### src/rtl/arc4_encrypt.sv
// -----------------------------------------------------------------------------
// arc4_encrypt
//   ARC4 encryption engine. On an accepted start it:
//     1. initialises the external S memory to the identity permutation,
//     2. runs the key-scheduling pass using a 24-bit (3-byte) key,
//     3. reads the length byte L from plaintext memory and copies it to ct[0],
//     4. generates L keystream bytes and writes ct[k] = pt[k] ^ pad.
//   One memory access per cycle, every read is issued, waited on, then used.
//
// Ports
//   clk, rst        single clock, synchronous active-high reset
//   en / rdy        start request, accepted only while rdy=1
//   key[23:0]       key bytes {k0,k1,k2}; latched when en is accepted
//   s_*             S memory port (256x8), 1-cycle read latency
//   pt_addr/rddata  plaintext memory read port, 1-cycle read latency
//   ct_*            ciphertext memory write port
// All memory-facing outputs are registered.
// -----------------------------------------------------------------------------
module arc4_encrypt (
    input  logic        clk,
    input  logic        rst,
    input  logic        en,
    output logic        rdy,
    input  logic [23:0] key,
    output logic [7:0]  s_addr,
    output logic [7:0]  s_wrdata,
    output logic        s_wren,
    input  logic [7:0]  s_rddata,
    output logic [7:0]  pt_addr,
    input  logic [7:0]  pt_rddata,
    output logic [7:0]  ct_addr,
    output logic [7:0]  ct_wrdata,
    output logic        ct_wren
);

    typedef enum logic [4:0] {
        S_IDLE,
        S_INIT,
        S_KA, S_KB, S_KC, S_KD, S_KE, S_KF,
        S_LA, S_LB, S_LC,
        S_PA, S_PB, S_PC, S_PD, S_PE, S_PF, S_PG, S_PH, S_PI,
        S_DONE
    } state_t;

    state_t      state_q, state_d;
    logic        rdy_q, rdy_d;
    logic [23:0] key_q, key_d;
    logic [7:0]  i_q, i_d;
    logic [7:0]  j_q, j_d;
    logic [7:0]  k_q, k_d;
    logic [1:0]  kidx_q, kidx_d;      // i mod 3, tracked alongside i during KSA
    logic [7:0]  len_q, len_d;
    logic [7:0]  si_q, si_d;          // S[i] as read before the swap
    logic [7:0]  sj_q, sj_d;          // S[j] as read before the swap
    logic [7:0]  ptb_q, ptb_d;        // plaintext byte for the current k
    logic [7:0]  s_addr_q, s_addr_d;
    logic [7:0]  s_wrdata_q, s_wrdata_d;
    logic        s_wren_q, s_wren_d;
    logic [7:0]  pt_addr_q, pt_addr_d;
    logic [7:0]  ct_addr_q, ct_addr_d;
    logic [7:0]  ct_wrdata_q, ct_wrdata_d;
    logic        ct_wren_q, ct_wren_d;

    logic [7:0]  key_byte;
    logic [7:0]  ksa_j;

    always_comb begin
        case (kidx_q)
            2'd0:    key_byte = key_q[23:16];
            2'd1:    key_byte = key_q[15:8];
            default: key_byte = key_q[7:0];
        endcase
    end

    // Sum truncates to 8 bits: all index arithmetic is modulo 256.
    assign ksa_j = j_q + s_rddata + key_byte;

    always_comb begin
        state_d     = state_q;
        rdy_d       = rdy_q;
        key_d       = key_q;
        i_d         = i_q;
        j_d         = j_q;
        k_d         = k_q;
        kidx_d      = kidx_q;
        len_d       = len_q;
        si_d        = si_q;
        sj_d        = sj_q;
        ptb_d       = ptb_q;
        s_addr_d    = s_addr_q;
        s_wrdata_d  = s_wrdata_q;
        s_wren_d    = 1'b0;           // write strobes are single-cycle
        pt_addr_d   = pt_addr_q;
        ct_addr_d   = ct_addr_q;
        ct_wrdata_d = ct_wrdata_q;
        ct_wren_d   = 1'b0;

        case (state_q)
            S_IDLE: begin
                if (en) begin
                    key_d   = key;
                    rdy_d   = 1'b0;
                    i_d     = 8'd0;
                    state_d = S_INIT;
                end
            end

            // S[i] = i; i wraps to 0 after 255, ready for KSA.
            S_INIT: begin
                s_addr_d   = i_q;
                s_wrdata_d = i_q;
                s_wren_d   = 1'b1;
                i_d        = i_q + 8'd1;
                if (i_q == 8'hFF) begin
                    j_d     = 8'd0;
                    kidx_d  = 2'd0;
                    state_d = S_KA;
                end
            end

            // KSA: read S[i], read S[j], write S[i]=sj, write S[j]=si.
            S_KA: begin
                s_addr_d = i_q;
                state_d  = S_KB;
            end
            S_KB: state_d = S_KC;
            S_KC: begin
                si_d     = s_rddata;
                j_d      = ksa_j;
                s_addr_d = ksa_j;
                state_d  = S_KD;
            end
            S_KD: state_d = S_KE;
            S_KE: begin
                sj_d       = s_rddata;
                s_addr_d   = i_q;
                s_wrdata_d = s_rddata;
                s_wren_d   = 1'b1;
                state_d    = S_KF;
            end
            S_KF: begin
                s_addr_d   = j_q;
                s_wrdata_d = si_q;
                s_wren_d   = 1'b1;
                i_d        = i_q + 8'd1;
                kidx_d     = (kidx_q == 2'd2) ? 2'd0 : kidx_q + 2'd1;
                state_d    = (i_q == 8'hFF) ? S_LA : S_KA;
            end

            // Length byte: read pt[0], mirror it into ct[0].
            S_LA: begin
                pt_addr_d = 8'd0;
                state_d   = S_LB;
            end
            S_LB: state_d = S_LC;
            S_LC: begin
                len_d       = pt_rddata;
                ct_addr_d   = 8'd0;
                ct_wrdata_d = pt_rddata;
                ct_wren_d   = 1'b1;
                i_d         = 8'd0;
                j_d         = 8'd0;
                k_d         = 8'd1;
                state_d     = (pt_rddata == 8'd0) ? S_DONE : S_PA;
            end

            // PRGA, one keystream byte per pass; pt[k] is fetched in
            // parallel with S[i].
            S_PA: begin
                i_d       = i_q + 8'd1;
                s_addr_d  = i_q + 8'd1;
                pt_addr_d = k_q;
                state_d   = S_PB;
            end
            S_PB: state_d = S_PC;
            S_PC: begin
                si_d     = s_rddata;
                ptb_d    = pt_rddata;
                j_d      = j_q + s_rddata;
                s_addr_d = j_q + s_rddata;
                state_d  = S_PD;
            end
            S_PD: state_d = S_PE;
            S_PE: begin
                sj_d       = s_rddata;
                s_addr_d   = i_q;
                s_wrdata_d = s_rddata;
                s_wren_d   = 1'b1;
                state_d    = S_PF;
            end
            S_PF: begin
                s_addr_d   = j_q;
                s_wrdata_d = si_q;
                s_wren_d   = 1'b1;
                state_d    = S_PG;
            end
            // After the swap S[i]=sj and S[j]=si, so their sum is si+sj
            // regardless of order; no re-read needed.
            S_PG: begin
                s_addr_d = si_q + sj_q;
                state_d  = S_PH;
            end
            S_PH: state_d = S_PI;
            S_PI: begin
                ct_addr_d   = k_q;
                ct_wrdata_d = ptb_q ^ s_rddata;
                ct_wren_d   = 1'b1;
                k_d         = k_q + 8'd1;
                state_d     = (k_q == len_q) ? S_DONE : S_PA;
            end

            S_DONE: begin
                rdy_d   = 1'b1;
                state_d = S_IDLE;
            end

            default: state_d = S_IDLE;
        endcase
    end

    always_ff @(posedge clk) begin
        if (rst) begin
            state_q     <= S_IDLE;
            rdy_q       <= 1'b1;
            key_q       <= '0;
            i_q         <= '0;
            j_q         <= '0;
            k_q         <= '0;
            kidx_q      <= '0;
            len_q       <= '0;
            si_q        <= '0;
            sj_q        <= '0;
            ptb_q       <= '0;
            s_addr_q    <= '0;
            s_wrdata_q  <= '0;
            s_wren_q    <= 1'b0;
            pt_addr_q   <= '0;
            ct_addr_q   <= '0;
            ct_wrdata_q <= '0;
            ct_wren_q   <= 1'b0;
        end else begin
            state_q     <= state_d;
            rdy_q       <= rdy_d;
            key_q       <= key_d;
            i_q         <= i_d;
            j_q         <= j_d;
            k_q         <= k_d;
            kidx_q      <= kidx_d;
            len_q       <= len_d;
            si_q        <= si_d;
            sj_q        <= sj_d;
            ptb_q       <= ptb_d;
            s_addr_q    <= s_addr_d;
            s_wrdata_q  <= s_wrdata_d;
            s_wren_q    <= s_wren_d;
            pt_addr_q   <= pt_addr_d;
            ct_addr_q   <= ct_addr_d;
            ct_wrdata_q <= ct_wrdata_d;
            ct_wren_q   <= ct_wren_d;
        end
    end

    assign rdy       = rdy_q;
    assign s_addr    = s_addr_q;
    assign s_wrdata  = s_wrdata_q;
    assign s_wren    = s_wren_q;
    assign pt_addr   = pt_addr_q;
    assign ct_addr   = ct_addr_q;
    assign ct_wrdata = ct_wrdata_q;
    assign ct_wren   = ct_wren_q;

endmodule

### config.mk
export PLATFORM = asap7
export DESIGN_NAME = arc4_encrypt
export DESIGN_NICKNAME = d
export VERILOG_FILES = /design/src/rtl/arc4_encrypt.sv
export SDC_FILE = /design/constraint.sdc
export NUM_CORES = 1
export LEC_CHECK = 0
export ABC_AREA = 0
export BUFFER_PORTS_ARGS = -buffer_cell BUFx2_ASAP7_75t_R
export CAP_MARGIN = 20
export CORE_UTILIZATION = 65
export CORNER = TC
export CTS_CLUSTER_SIZE = 8
export DETAILED_ROUTE_END_ITERATION = 12
export MAX_ROUTING_LAYER = M5
export PLACE_DENSITY = 0.95
export RECOVER_POWER = 100
export SYNTH_ARGS = -nofsm -noshare
export SYNTH_HDL_FRONTEND = slang
export SYNTH_SLANG_ARGS = --single-unit
export TNS_END_PERCENT = 5
### constraint.sdc
# times in ps, capacitances in fF
create_clock -name clk -period 1344 [get_ports clk]
set_input_delay 67.2 -clock clk [delete_from_list [all_inputs] [get_ports clk]]
set_output_delay 67.2 -clock clk [all_outputs]
set_load 2 [all_outputs]
==> results of run 1 <==
metrics by stage:
| step | instances | total power [mW] | hold WS, ps | utilization |
|---|---|---|---|---|
| final | 1015 | 0.361 | 13.2 | 0.736 |
| after global routing | 1015 | 0.369 | 9.43 | 0.736 |
| after CTS | 1015 | 0.361 | 11.3 | 0.737 |
| after detailed placement | 983 | 0.227 | 57.8 | 0.699 |
| after global placement | 983 | 0.226 | 58.2 | 0.699 |
| after floorplan | 861 | 0.216 | 55.7 | - |
routing by layer:
layer	vias to the layer above	part of all wire	track usage
M1	3021	-	-
M2	4283	0.36	0.278
M3	660	0.49	0.243
M4	79	0.12	0.0362
M5	0	0.030	0.0351
M6	0	0	-
M7	-	0	-
cell type report:
class                      count  area share
tap                           94      0.0226
clock buffer                  25      0.0442
multi-input combinational    572       0.524
sequential                   130       0.313
inverter                     100      0.0368
timing repair buffer          87      0.0524
clock inverter                 7     0.00686
power by group through the flow:
stage / sequential [mW] / clock (mW) / combinational, mW
2_1_floorplan: 0.139 / 0 / 0.0771
4_1_cts: 0.138 / 0.136 / 0.0864
3_3_place_gp: 0.141 / 0 / 0.0847
5_1_grt: 0.139 / 0.140 / 0.0909
3_5_place_dp: 0.142 / 0 / 0.0855
6_report: 0.138 / 0.136 / 0.0874
state kept, by name (all words and copies together), names as in the netlist:
name       flops
ct_addr        8
kidx_q         2
i_q            8
j_q            8
sj_q           8
len_q          8
state_q        5
s_addr         8
rdy            1
ct_wrdata      8
s_wrdata       8
ptb_q          8
key_q         24
k_q            8
pt_addr        8
si_q           8
s_wren         1
ct_wren        1
synthesized netlist by cell type, types with 5 or more instances:
library cell  number
OA22x2             7
OA211x2           72
XNOR2x2           31
INVx1             96
NOR2x1            41
OA21x2            44
AND2x2            52
OAI21x1           10
AND4x1             6
BUFx2             57
AO22x1             7
AO221x1            7
OR3x1             26
AOI21x1           18
AOI211x1          18
FAx1               9
MAJx2              5
AO21x1            55
XOR2x2            11
OAI22x1           12
OR2x2              6
AND3x1            16
OR4x1              9
NAND2x1           85
DFFHQNx1         130
cells by family (layout without fill, tap and decap cells):
logic type | after synthesis | in the layout
adders and majority gates | 14 | 14
xor gates and xnor gates | 44 | 44
buffers and inverters | 159 | 219
and+or+nand+nor | 248 | 248
AOI/OAI and AO/OA | 266 | 266
DFF | 130 | 130
critical path: stages:
cell and delay, ps:
BUFx2 14, BUFx2 132, INVx1 239, OA211x2 131
how the worst max path moves through the flow:
stage                 to  cells past startpoint
5_1_grt         key_q[3]                      4
6_report        key_q[1]                      4
2_1_floorplan  s_addr[7]                     16
3_5_place_dp      j_q[7]                     13
3_3_place_gp      j_q[7]                     13
4_1_cts        s_addr[7]                     16
==> results.py, run 1 <==
metrics = {
    "outcome": {
        "status": "finished, violations left",
        "violations": "max-slew violations",
    },
    "critical_path": {
        "cp.arrival_ps": 627,
        "r2r-start": "si_q[0]",
        "crit_start": "rst",
        "critPathCaptureType": "register",
        "path_class": "input pin to register",
        "worstPathRequired_ps": 1413,
        "r2r-end": "s_addr[7]",
        "r2r_cells": 16,
        "cp_max_fo": 72,
        "worst-r2r-setup-slack_ps": 840,
        "worstSetupStartpointType": "input pin",
    },
    "sta": {
        "timing.final.ws_setup_ps": 786,
        "rsz0062_at_grt": "no",
        "skew_ps": 6.08,
        "clock.fmax_mhz": 1790,
        "finalSetupTns_ps": 0,
        "setup_viol": 0,
        "slew-limit-headroom": -0.454,
        "tightest_slew_ps": 465,
        "final-hold-violation-count": 0,
        "period_minus_slack_ps": 558,
        "post-route-period-util": 0.416,
        "slew_viol_final": 101,
    },
    "grt": {
        "track_usage": 0.158,
        "grt_max_degree": 73,
        "grt_pass1_vias": 7258,
        "grt_pass1_wl_mm": 3.57,
        "grt_overflow": 0,
    },
    "worst_hold_path": {
        "holdPathStages": 3,
        "hold_path_startpoint": "pt_rddata[2]",
        "whs_endpoint": "len_q[2]",
        "hp-class": "input pin to register",
    },
    "clock_network": {
        "clk_path_buf_depth": 2,
        "cts_buffers": 17,
        "insertion_delay_ps": 85,
        "postCtsHoldBufs": 0,
        "post_cts_resized": 0,
        "cts_tree": "done",
        "clock_sinks": 130,
        "cts.clk_slew.worst_paths_ps": 15,
        "cts-root-buf": "BUFx4",
        "postCtsSetupRepairBufs": 0,
        "cts_max_level": 4,
    },
    "drt": {
        "dr_total_vias": 8043,
        "drt_first_pass_iters": 4,
        "wl_m2_um": 810,
        "drc": 0,
        "m4_wirelength_um": 270,
        "ant_nets": 0,
        "wirelength_mm": 2.26,
        "routed-wl-m3_mm": 1.11,
        "drtIter0Drc": 261,
        "avgRoutedWirePerCell_um": 2.22,
        "vias_per_cell": 7.92,
    },
    "die": {
        "die-area_um2": 226,
        "row_count": 47,
        "ios": 86,
        "dieWidth_um": 15.0,
        "initial_core_util": 0.670,
        "die_h_um": 15.0,
        "core_area_um2": 164,
    },
    "place": {
        "place_ws_ps": 863,
        "dpl_cell_area_um2": 115,
        "dp_hpwl_mm": 1.59,
        "gp_congestion": 0.647,
        "portBuffers": 85,
    },
    "pwr": {
        "irDropWorstVdd_v": 0.00107,
        "p_switching_mw": 0.102,
        "swShare": 0.281,
        "clock_power_share": 0.376,
        "power_frac_seq": 0.382,
        "power.internal_mw": 0.260,
        "powerDensity_nw_per_um2": 2980,
        "p_leak_nw": 114,
        "comb_power_share": 0.242,
    },
    "synthesis": {
        "ys.flop_type": "DFFHQNx1",
        "synthArstFlopShare": 0,
        "ys_warn_count": 1,
        "synth_area_um2": 110,
        "syn-num-nets": 913,
        "synth_fa_ha_area_frac": 0.0226,
        "synth_cell_types": 43,
        "synthCells": 861,
        "synth_simple_gate_area_frac": 0.202,
        "ys_seq_elements": 130,
        "synthTopCellsByArea": "DFFHQNx1 (34%), OA211x2 (7.6%), NAND2x1 (6.7%)",
        "synth_comb_area_leader": "compound AO/OA/AOI/OAI gates",
        "synth.avg_cell_area_um2": 0.128,
        "yosysTopAreaCell": "DFFHQNx1",
        "synth_top_area_share": 0.344,
        "synth_compound_area_frac": 0.287,
        "synth-xor-area-share": 0.0643,
        "yosysSeqAreaShare": 0.344,
    },
    "flow_run": {
        "cap_violations": 0,
    },
    "cells_and_area": {
        "antenna_cells": 0,
        "finalInstanceArea_um2": 121,
        "multi_input_area_um2": 63.5,
        "seq_area_um2": 37.9,
        "final_common_cell": "DFFHQNx1",
        "layout-drive-gt1-share": 0.392,
        "syn2layout_area_growth_pct": 9.84,
        "final_cell_mix": "DFFHQNx1 (130), INVx1 (96), BUFx2 (89)",
        "nets": 960,
        "fillers": 726,
    },
}
No activity file was read; power rests on OpenSTA's default activity.
==> inputs of run 2 (changes only) <==
--- a/config.mk
+++ b/config.mk
@@ -8,12 +8,12 @@
 export ABC_AREA = 0
 export BUFFER_PORTS_ARGS = -buffer_cell BUFx2_ASAP7_75t_R
 export CAP_MARGIN = 20
-export CORE_UTILIZATION = 65
+export CORE_UTILIZATION = 54
 export CORNER = TC
 export CTS_CLUSTER_SIZE = 8
 export DETAILED_ROUTE_END_ITERATION = 12
 export MAX_ROUTING_LAYER = M5
-export PLACE_DENSITY = 0.95
+export PLACE_DENSITY = 0.86
 export RECOVER_POWER = 100
 export SYNTH_ARGS = -nofsm -noshare
 export SYNTH_HDL_FRONTEND = slang
==> constraint.sdc (replaced) <==
# times in ps, capacitances in fF
create_clock -name clk -period 510 [get_ports clk]
set_input_delay 25.5 -clock clk [delete_from_list [all_inputs] [get_ports clk]]
set_output_delay 25.5 -clock clk [all_outputs]
set_load 2 [all_outputs]
==> results.py, run 2 (same netlist as run 1, synthesis figures left out) <==
metrics = {
    "outcome": {
        "status": "complete, no violations",
    },
    "clock_network": {
        "clk_path_buf_depth": 2,
        "cts-root-buf": "BUFx4",
        "cts_buffers": 17,
        "cts.clk_slew.worst_paths_ps": 18,
        "cts_tree": "done",
        "cts_max_level": 4,
        "postCtsSetupRepairBufs": 0,
        "clock_sinks": 130,
        "post_cts_resized": 0,
        "insertion_delay_ps": 87,
    },
    "sta": {
        "final-hold-violation-count": 0,
        "slew_viol_final": 0,
        "finalSetupTns_ps": 0,
        "tightest_slew_ps": 233,
        "post-route-period-util": 0.956,
        "skew_ps": 7.10,
        "setup_viol": 0,
        "slew-limit-headroom": 0.272,
        "period_minus_slack_ps": 488,
        "clock.fmax_mhz": 2050,
        "rsz0062_at_grt": "no",
    },
    "pwr": {
        "powerDensity_nw_per_um2": 7470,
        "power.internal_mw": 0.668,
        "power_mw": 0.964,
        "swShare": 0.307,
        "p_leak_nw": 121,
        "comb_power_share": 0.251,
        "clock_power_share": 0.374,
        "power_frac_seq": 0.375,
        "irDropWorstVdd_v": 0.00276,
        "p_switching_mw": 0.296,
    },
    "grt": {
        "grt_pass1_vias": 7806,
        "grt_overflow": 0,
        "track_usage": 0.143,
        "grt_max_degree": 73,
        "grt_pass1_wl_mm": 3.77,
    },
    "cells_and_area": {
        "syn2layout_area_growth_pct": 17.0,
        "fin_cells": 1109,
        "final_cell_mix": "BUFx2 (166), DFFHQNx1 (130), INVx1 (95)",
        "seq_area_um2": 37.9,
        "largest_register": "key_q",
        "largest_register_ffs": 24,
        "antenna_cells": 0,
        "layout-drive-gt1-share": 0.443,
        "multi_input_area_um2": 63.4,
        "final_common_cell": "BUFx2",
        "fillers": 869,
        "nets": 1044,
        "final_util": 0.645,
    },
    "die": {
        "ios": 86,
        "dieWidth_um": 16.3,
        "die_h_um": 16.3,
        "die-area_um2": 265,
        "initial_core_util": 0.551,
        "row_count": 52,
        "core_area_um2": 200,
    },
    "drt": {
        "ant_nets": 0,
        "drtIter0Drc": 283,
        "top_layer": "M5",
        "wirelength_mm": 2.38,
        "avgRoutedWirePerCell_um": 2.15,
        "routed-wl-m3_mm": 1.19,
        "wl_m2_um": 888,
        "vias_per_cell": 7.54,
        "m4_wirelength_um": 243,
        "drt_first_pass_iters": 4,
        "drc": 0,
        "dr_total_vias": 8363,
    },
    "critical_path": {
        "r2r-start": "si_q[0]",
        "cp.arrival_ps": 552,
        "r2r-end": "s_addr[7]",
        "worstPathRequired_ps": 574,
        "crit_path_top_delay_cell": "DFFHQNx1",
        "path_class": "register to register",
        "worst-r2r-setup-slack_ps": 22,
        "worstSetupStartpointType": "register",
        "cp_max_fo": 4,
        "cpMostUsedCell": "FAx1",
        "path_buf_inv": 3,
        "crit_chain": "NOR2x1 -> FAx1 -> FAx1 -> FAx1 -> INVx1 -> FAx1 -> INVx1 -> FAx1 -> INVx1 -> FAx1 -> XNOR2x2 -> XNOR2x2 -> AO21x1 -> OA21x2 -> OA211x2 -> AOI221x1",
        "slowest_delay_ps": 68,
        "critPathCaptureType": "register",
        "path_delay_family": "adder cells",
        "r2r_cells": 16,
    },
    "place": {
        "dp.cells": 1003,
        "gp_congestion": 0.651,
        "dp_hpwl_mm": 1.61,
        "portBuffers": 85,
    },
    "worst_hold_path": {
        "holdPathStages": 4,
        "hold_path_startpoint": "key[9]",
        "whs_endpoint": "key_q[9]",
        "hp-class": "input pin to register",
    },
    "flow_run": {
        "cap_violations": 0,
    },
}
run 2: cell count changes in the layout (fill, tap and decap cells not counted), sizes merged:
cell     delta
BUF        +79
CKINVDC     +7
INV         -2
run 2: metrics by stage:
step | setup WS [ps] | hold slack (ps) | cell area, µm²
after floorplan | 46.6 | 37.0 | 110
after detailed placement | 31.8 | 57.9 | 116
after global placement | 37.6 | 58.2 | 116
final | 22.4 | 3.10 | 129
after global routing | 5.14 | 0.617 | 129
after CTS | 21.8 | 0.0977 | 129
run 2: tightest hold or removal path, delay by kind of cell:
kind	cells	cell delay [ps]
buffers and inverters	3	49
AO/OA/AOI/OAI	1	30
run 2: area by class of cell:
| type | instances | area share |
|---|---|---|
| Clock buffer | 20 | 0.0345 |
| Clock inverter | 12 | 0.0246 |
| Inverter | 100 | 0.0347 |
| Multi-Input combinational cell | 572 | 0.492 |
| Sequential cell | 130 | 0.294 |
| Tap cell | 104 | 0.0235 |
| Timing Repair Buffer | 171 | 0.0972 |
run 2: worst max path at each step:
stage | startpoint | end | depth (start not counted)
4_1_cts | si_q[0] | s_addr[7] | 16
6_report | si_q[0] | s_addr[7] | 16
5_1_grt | si_q[0] | s_addr[7] | 16
3_3_place_gp | si_q[0] | s_addr[7] | 16
3_5_place_dp | si_q[0] | s_addr[7] | 16
2_1_floorplan | si_q[0] | s_addr[7] | 16
run 2: layer usage:
metal / global-route usage / up-vias
M6: - / 0
M7: - / -
M4: 0.0234 / 68
M1: - / 3189
M5: 0.0272 / 0
M3: 0.226 / 577
M2: 0.254 / 4529
run 2: power groups by stage:
| stage | Combinational (mW) | Clock [mW] | Sequential, mW |
|---|---|---|---|
| floorplan | 0.203 | 0 | 0.366 |
| global placement | 0.227 | 0 | 0.372 |
| finish | 0.242 | 0.360 | 0.361 |
| CTS | 0.239 | 0.360 | 0.361 |
| detailed placement | 0.229 | 0 | 0.371 |
| global route | 0.253 | 0.370 | 0.362 |
run 2: timing repair:
item                       CTS  global route
setup endpoints to repair    0             0
hold endpoints to repair    51             2
hold buffers                72             2
==> inputs of run 3 (changes only) <==
--- a/config.mk
+++ b/config.mk
@@ -12,8 +12,7 @@
 export CORNER = TC
 export CTS_CLUSTER_SIZE = 8
 export DETAILED_ROUTE_END_ITERATION = 12
-export MAX_ROUTING_LAYER = M5
-export PLACE_DENSITY = 0.86
+export PLACE_DENSITY = 0.82
 export RECOVER_POWER = 100
 export SYNTH_ARGS = -nofsm -noshare
 export SYNTH_HDL_FRONTEND = slang
==> results.py, run 3 (same netlist as run 1, synthesis figures left out) <==
metrics = {
    "drt": {
        "drtIter0Drc": 245,
        "dr_total_vias": 8336,
        "drt_first_pass_iters": 4,
        "m4_wirelength_um": 251,
        "ant_nets": 0,
        "wl_m2_um": 877,
        "wirelength_mm": 2.37,
        "routed-wl-m3_mm": 1.19,
        "avgRoutedWirePerCell_um": 2.11,
        "vias_per_cell": 7.43,
        "drc": 0,
    },
    "place": {
        "dp_hpwl_mm": 1.61,
        "portBuffers": 85,
        "gp_congestion": 0.589,
        "place_ws_ps": 34.2,
    },
    "critical_path": {
        "r2r_cells": 16,
        "critPathCaptureType": "register",
        "cp_max_fo": 4,
        "cpMostUsedCell": "FAx1",
        "worstSetupStartpointType": "register",
        "path_class": "register to register",
        "cp.depth": 16,
        "path_delay_family": "adder cells",
        "worstPathRequired_ps": 574,
        "crit_start": "si_q[0]",
        "slowest_delay_ps": 64,
        "crit_path_top_delay_cell": "DFFHQNx1",
        "cp.arrival_ps": 554,
        "r2r-start": "si_q[0]",
        "r2r-end": "s_addr[7]",
        "worst-r2r-setup-slack_ps": 20,
        "path_buf_inv": 3,
        "crit_chain": "NOR2x1 -> FAx1 -> FAx1 -> FAx1 -> INVx1 -> FAx1 -> INVx1 -> FAx1 -> INVx1 -> FAx1 -> XNOR2x2 -> XNOR2x2 -> AO21x1 -> OA21x2 -> OA211x2 -> AOI221x1",
    },
    "pwr": {
        "swShare": 0.296,
        "p_switching_mw": 0.279,
        "comb_power_share": 0.255,
        "power_frac_seq": 0.385,
        "irDropWorstVdd_v": 0.00302,
        "powerDensity_nw_per_um2": 7350,
        "clock_power_share": 0.360,
        "p_leak_nw": 122,
        "power.internal_mw": 0.665,
    },
    "clock_network": {
        "clk_path_buf_depth": 2,
        "insertion_delay_ps": 87,
        "cts_buffers": 17,
        "cts_max_level": 4,
        "cts-root-buf": "BUFx4",
        "clock_sinks": 130,
        "cts_tree": "done",
        "post_cts_resized": 0,
        "cts.clk_slew.worst_paths_ps": 17,
    },
    "sta": {
        "slew-limit-headroom": 0.285,
        "skew_ps": 7.28,
        "slew_viol_final": 0,
        "timing.final.ws_setup_ps": 20.2,
        "tightest_slew_ps": 229,
        "finalSetupTns_ps": 0,
        "rsz0062_at_grt": "yes",
        "period_minus_slack_ps": 490,
        "post-route-period-util": 0.960,
        "final-hold-violation-count": 0,
        "clock.fmax_mhz": 2040,
        "setup_viol": 0,
        "whs_ps": 2.14,
    },
    "worst_hold_path": {
        "hold_path_startpoint": "rst",
        "holdPathStages": 3,
        "whs_endpoint": "k_q[7]",
        "hp-class": "input pin to register",
    },
    "grt": {
        "grt_overflow": 0,
        "grt_max_degree": 73,
        "grt_pass1_wl_mm": 3.79,
        "track_usage": 0.110,
        "grt_pass1_vias": 7707,
    },
    "cells_and_area": {
        "final_cell_mix": "BUFx2 (176), DFFHQNx1 (130), INVx1 (95)",
        "antenna_cells": 0,
        "largest_register": "key_q",
        "largest_register_ffs": 24,
        "fillers": 977,
        "layout-drive-gt1-share": 0.450,
        "nets": 1058,
        "final_util": 0.642,
        "syn2layout_area_growth_pct": 16.6,
        "final_common_cell": "BUFx2",
    },
    "die": {
        "ios": 86,
        "initial_core_util": 0.551,
        "core_area_um2": 200,
        "dieWidth_um": 16.3,
        "die-area_um2": 265,
        "die_h_um": 16.3,
        "row_count": 52,
    },
    "outcome": {
        "status": "complete, no violations",
    },
    "flow_run": {
        "cap_violations": 0,
    },
}
run 3: cell count changes in the layout (fill, tap and decap cells not counted), sizes merged:
cell	before	now
CKINVDC	8	2
INV	104	108
BUF	191	206
run 3: cell type report:
cell class / instances / area (µm²) / area share
Multi-Input combinational cell: 572 / 63.4 / 0.493
Inverter: 100 / 4.48 / 0.0348
Clock inverter: 10 / 1.44 / 0.0112
Timing Repair Buffer: 185 / 13.7 / 0.106
Clock buffer: 21 / 4.56 / 0.0355
Tap cell: 104 / 3.03 / 0.0236
Sequential cell: 130 / 37.9 / 0.295
run 3: power groups by stage:
stage | clock network, mW | registers (mW) | logic [mW]
2_1_floorplan | 0 | 0.366 | 0.203
6_report | 0.340 | 0.364 | 0.241
3_5_place_dp | 0 | 0.374 | 0.227
5_1_grt | 0.351 | 0.365 | 0.252
4_1_cts | 0.341 | 0.364 | 0.238
3_3_place_gp | 0 | 0.374 | 0.226
run 3: worst reg2reg max path, stage delays in order, from the launching register on:
cell and delay [ps]:
DFFHQNx1 64, NOR2x1 22, FAx1 38, FAx1 33
FAx1 31, INVx1 18, FAx1 23, INVx1 17
FAx1 23, INVx1 17, FAx1 25, XNOR2x2 41
XNOR2x2 26, AO21x1 21, OA21x2 17, OA211x2 37
AOI221x1 16
run 3: worst max-delay path by stage:
stage                     end  slack [ps]
floorplan           s_addr[7]          47
global placement    s_addr[7]          35
detailed placement  s_addr[7]          34
CTS                 s_addr[7]          19
global route        s_addr[7]          -2
finish              s_addr[7]          20
run 3: metrics by stage:
step	power, mW	std cells	cell area [µm²]
after floorplan	0.569	861	110
after global placement	0.600	1003	116
after detailed placement	0.601	1003	116
after CTS	0.943	1108	128
after global routing	0.968	1122	129
final	0.945	1122	129
run 3: timing repair:
item / in CTS / in global routing
setup endpoints to repair: 0 / 1
hold endpoints to repair: 54 / 11
hold buffers: 74 / 11
setup buffers: 0 / 3
run 3: metal layers:
layer,up-vias,track usage,share of wire
M7,-,0,0
M2,4510,0.256,0.37
M5,0,0.0261,0.021
M3,557,0.222,0.50
M6,0,0,0
M1,3216,-,-
M4,53,0.0315,0.11
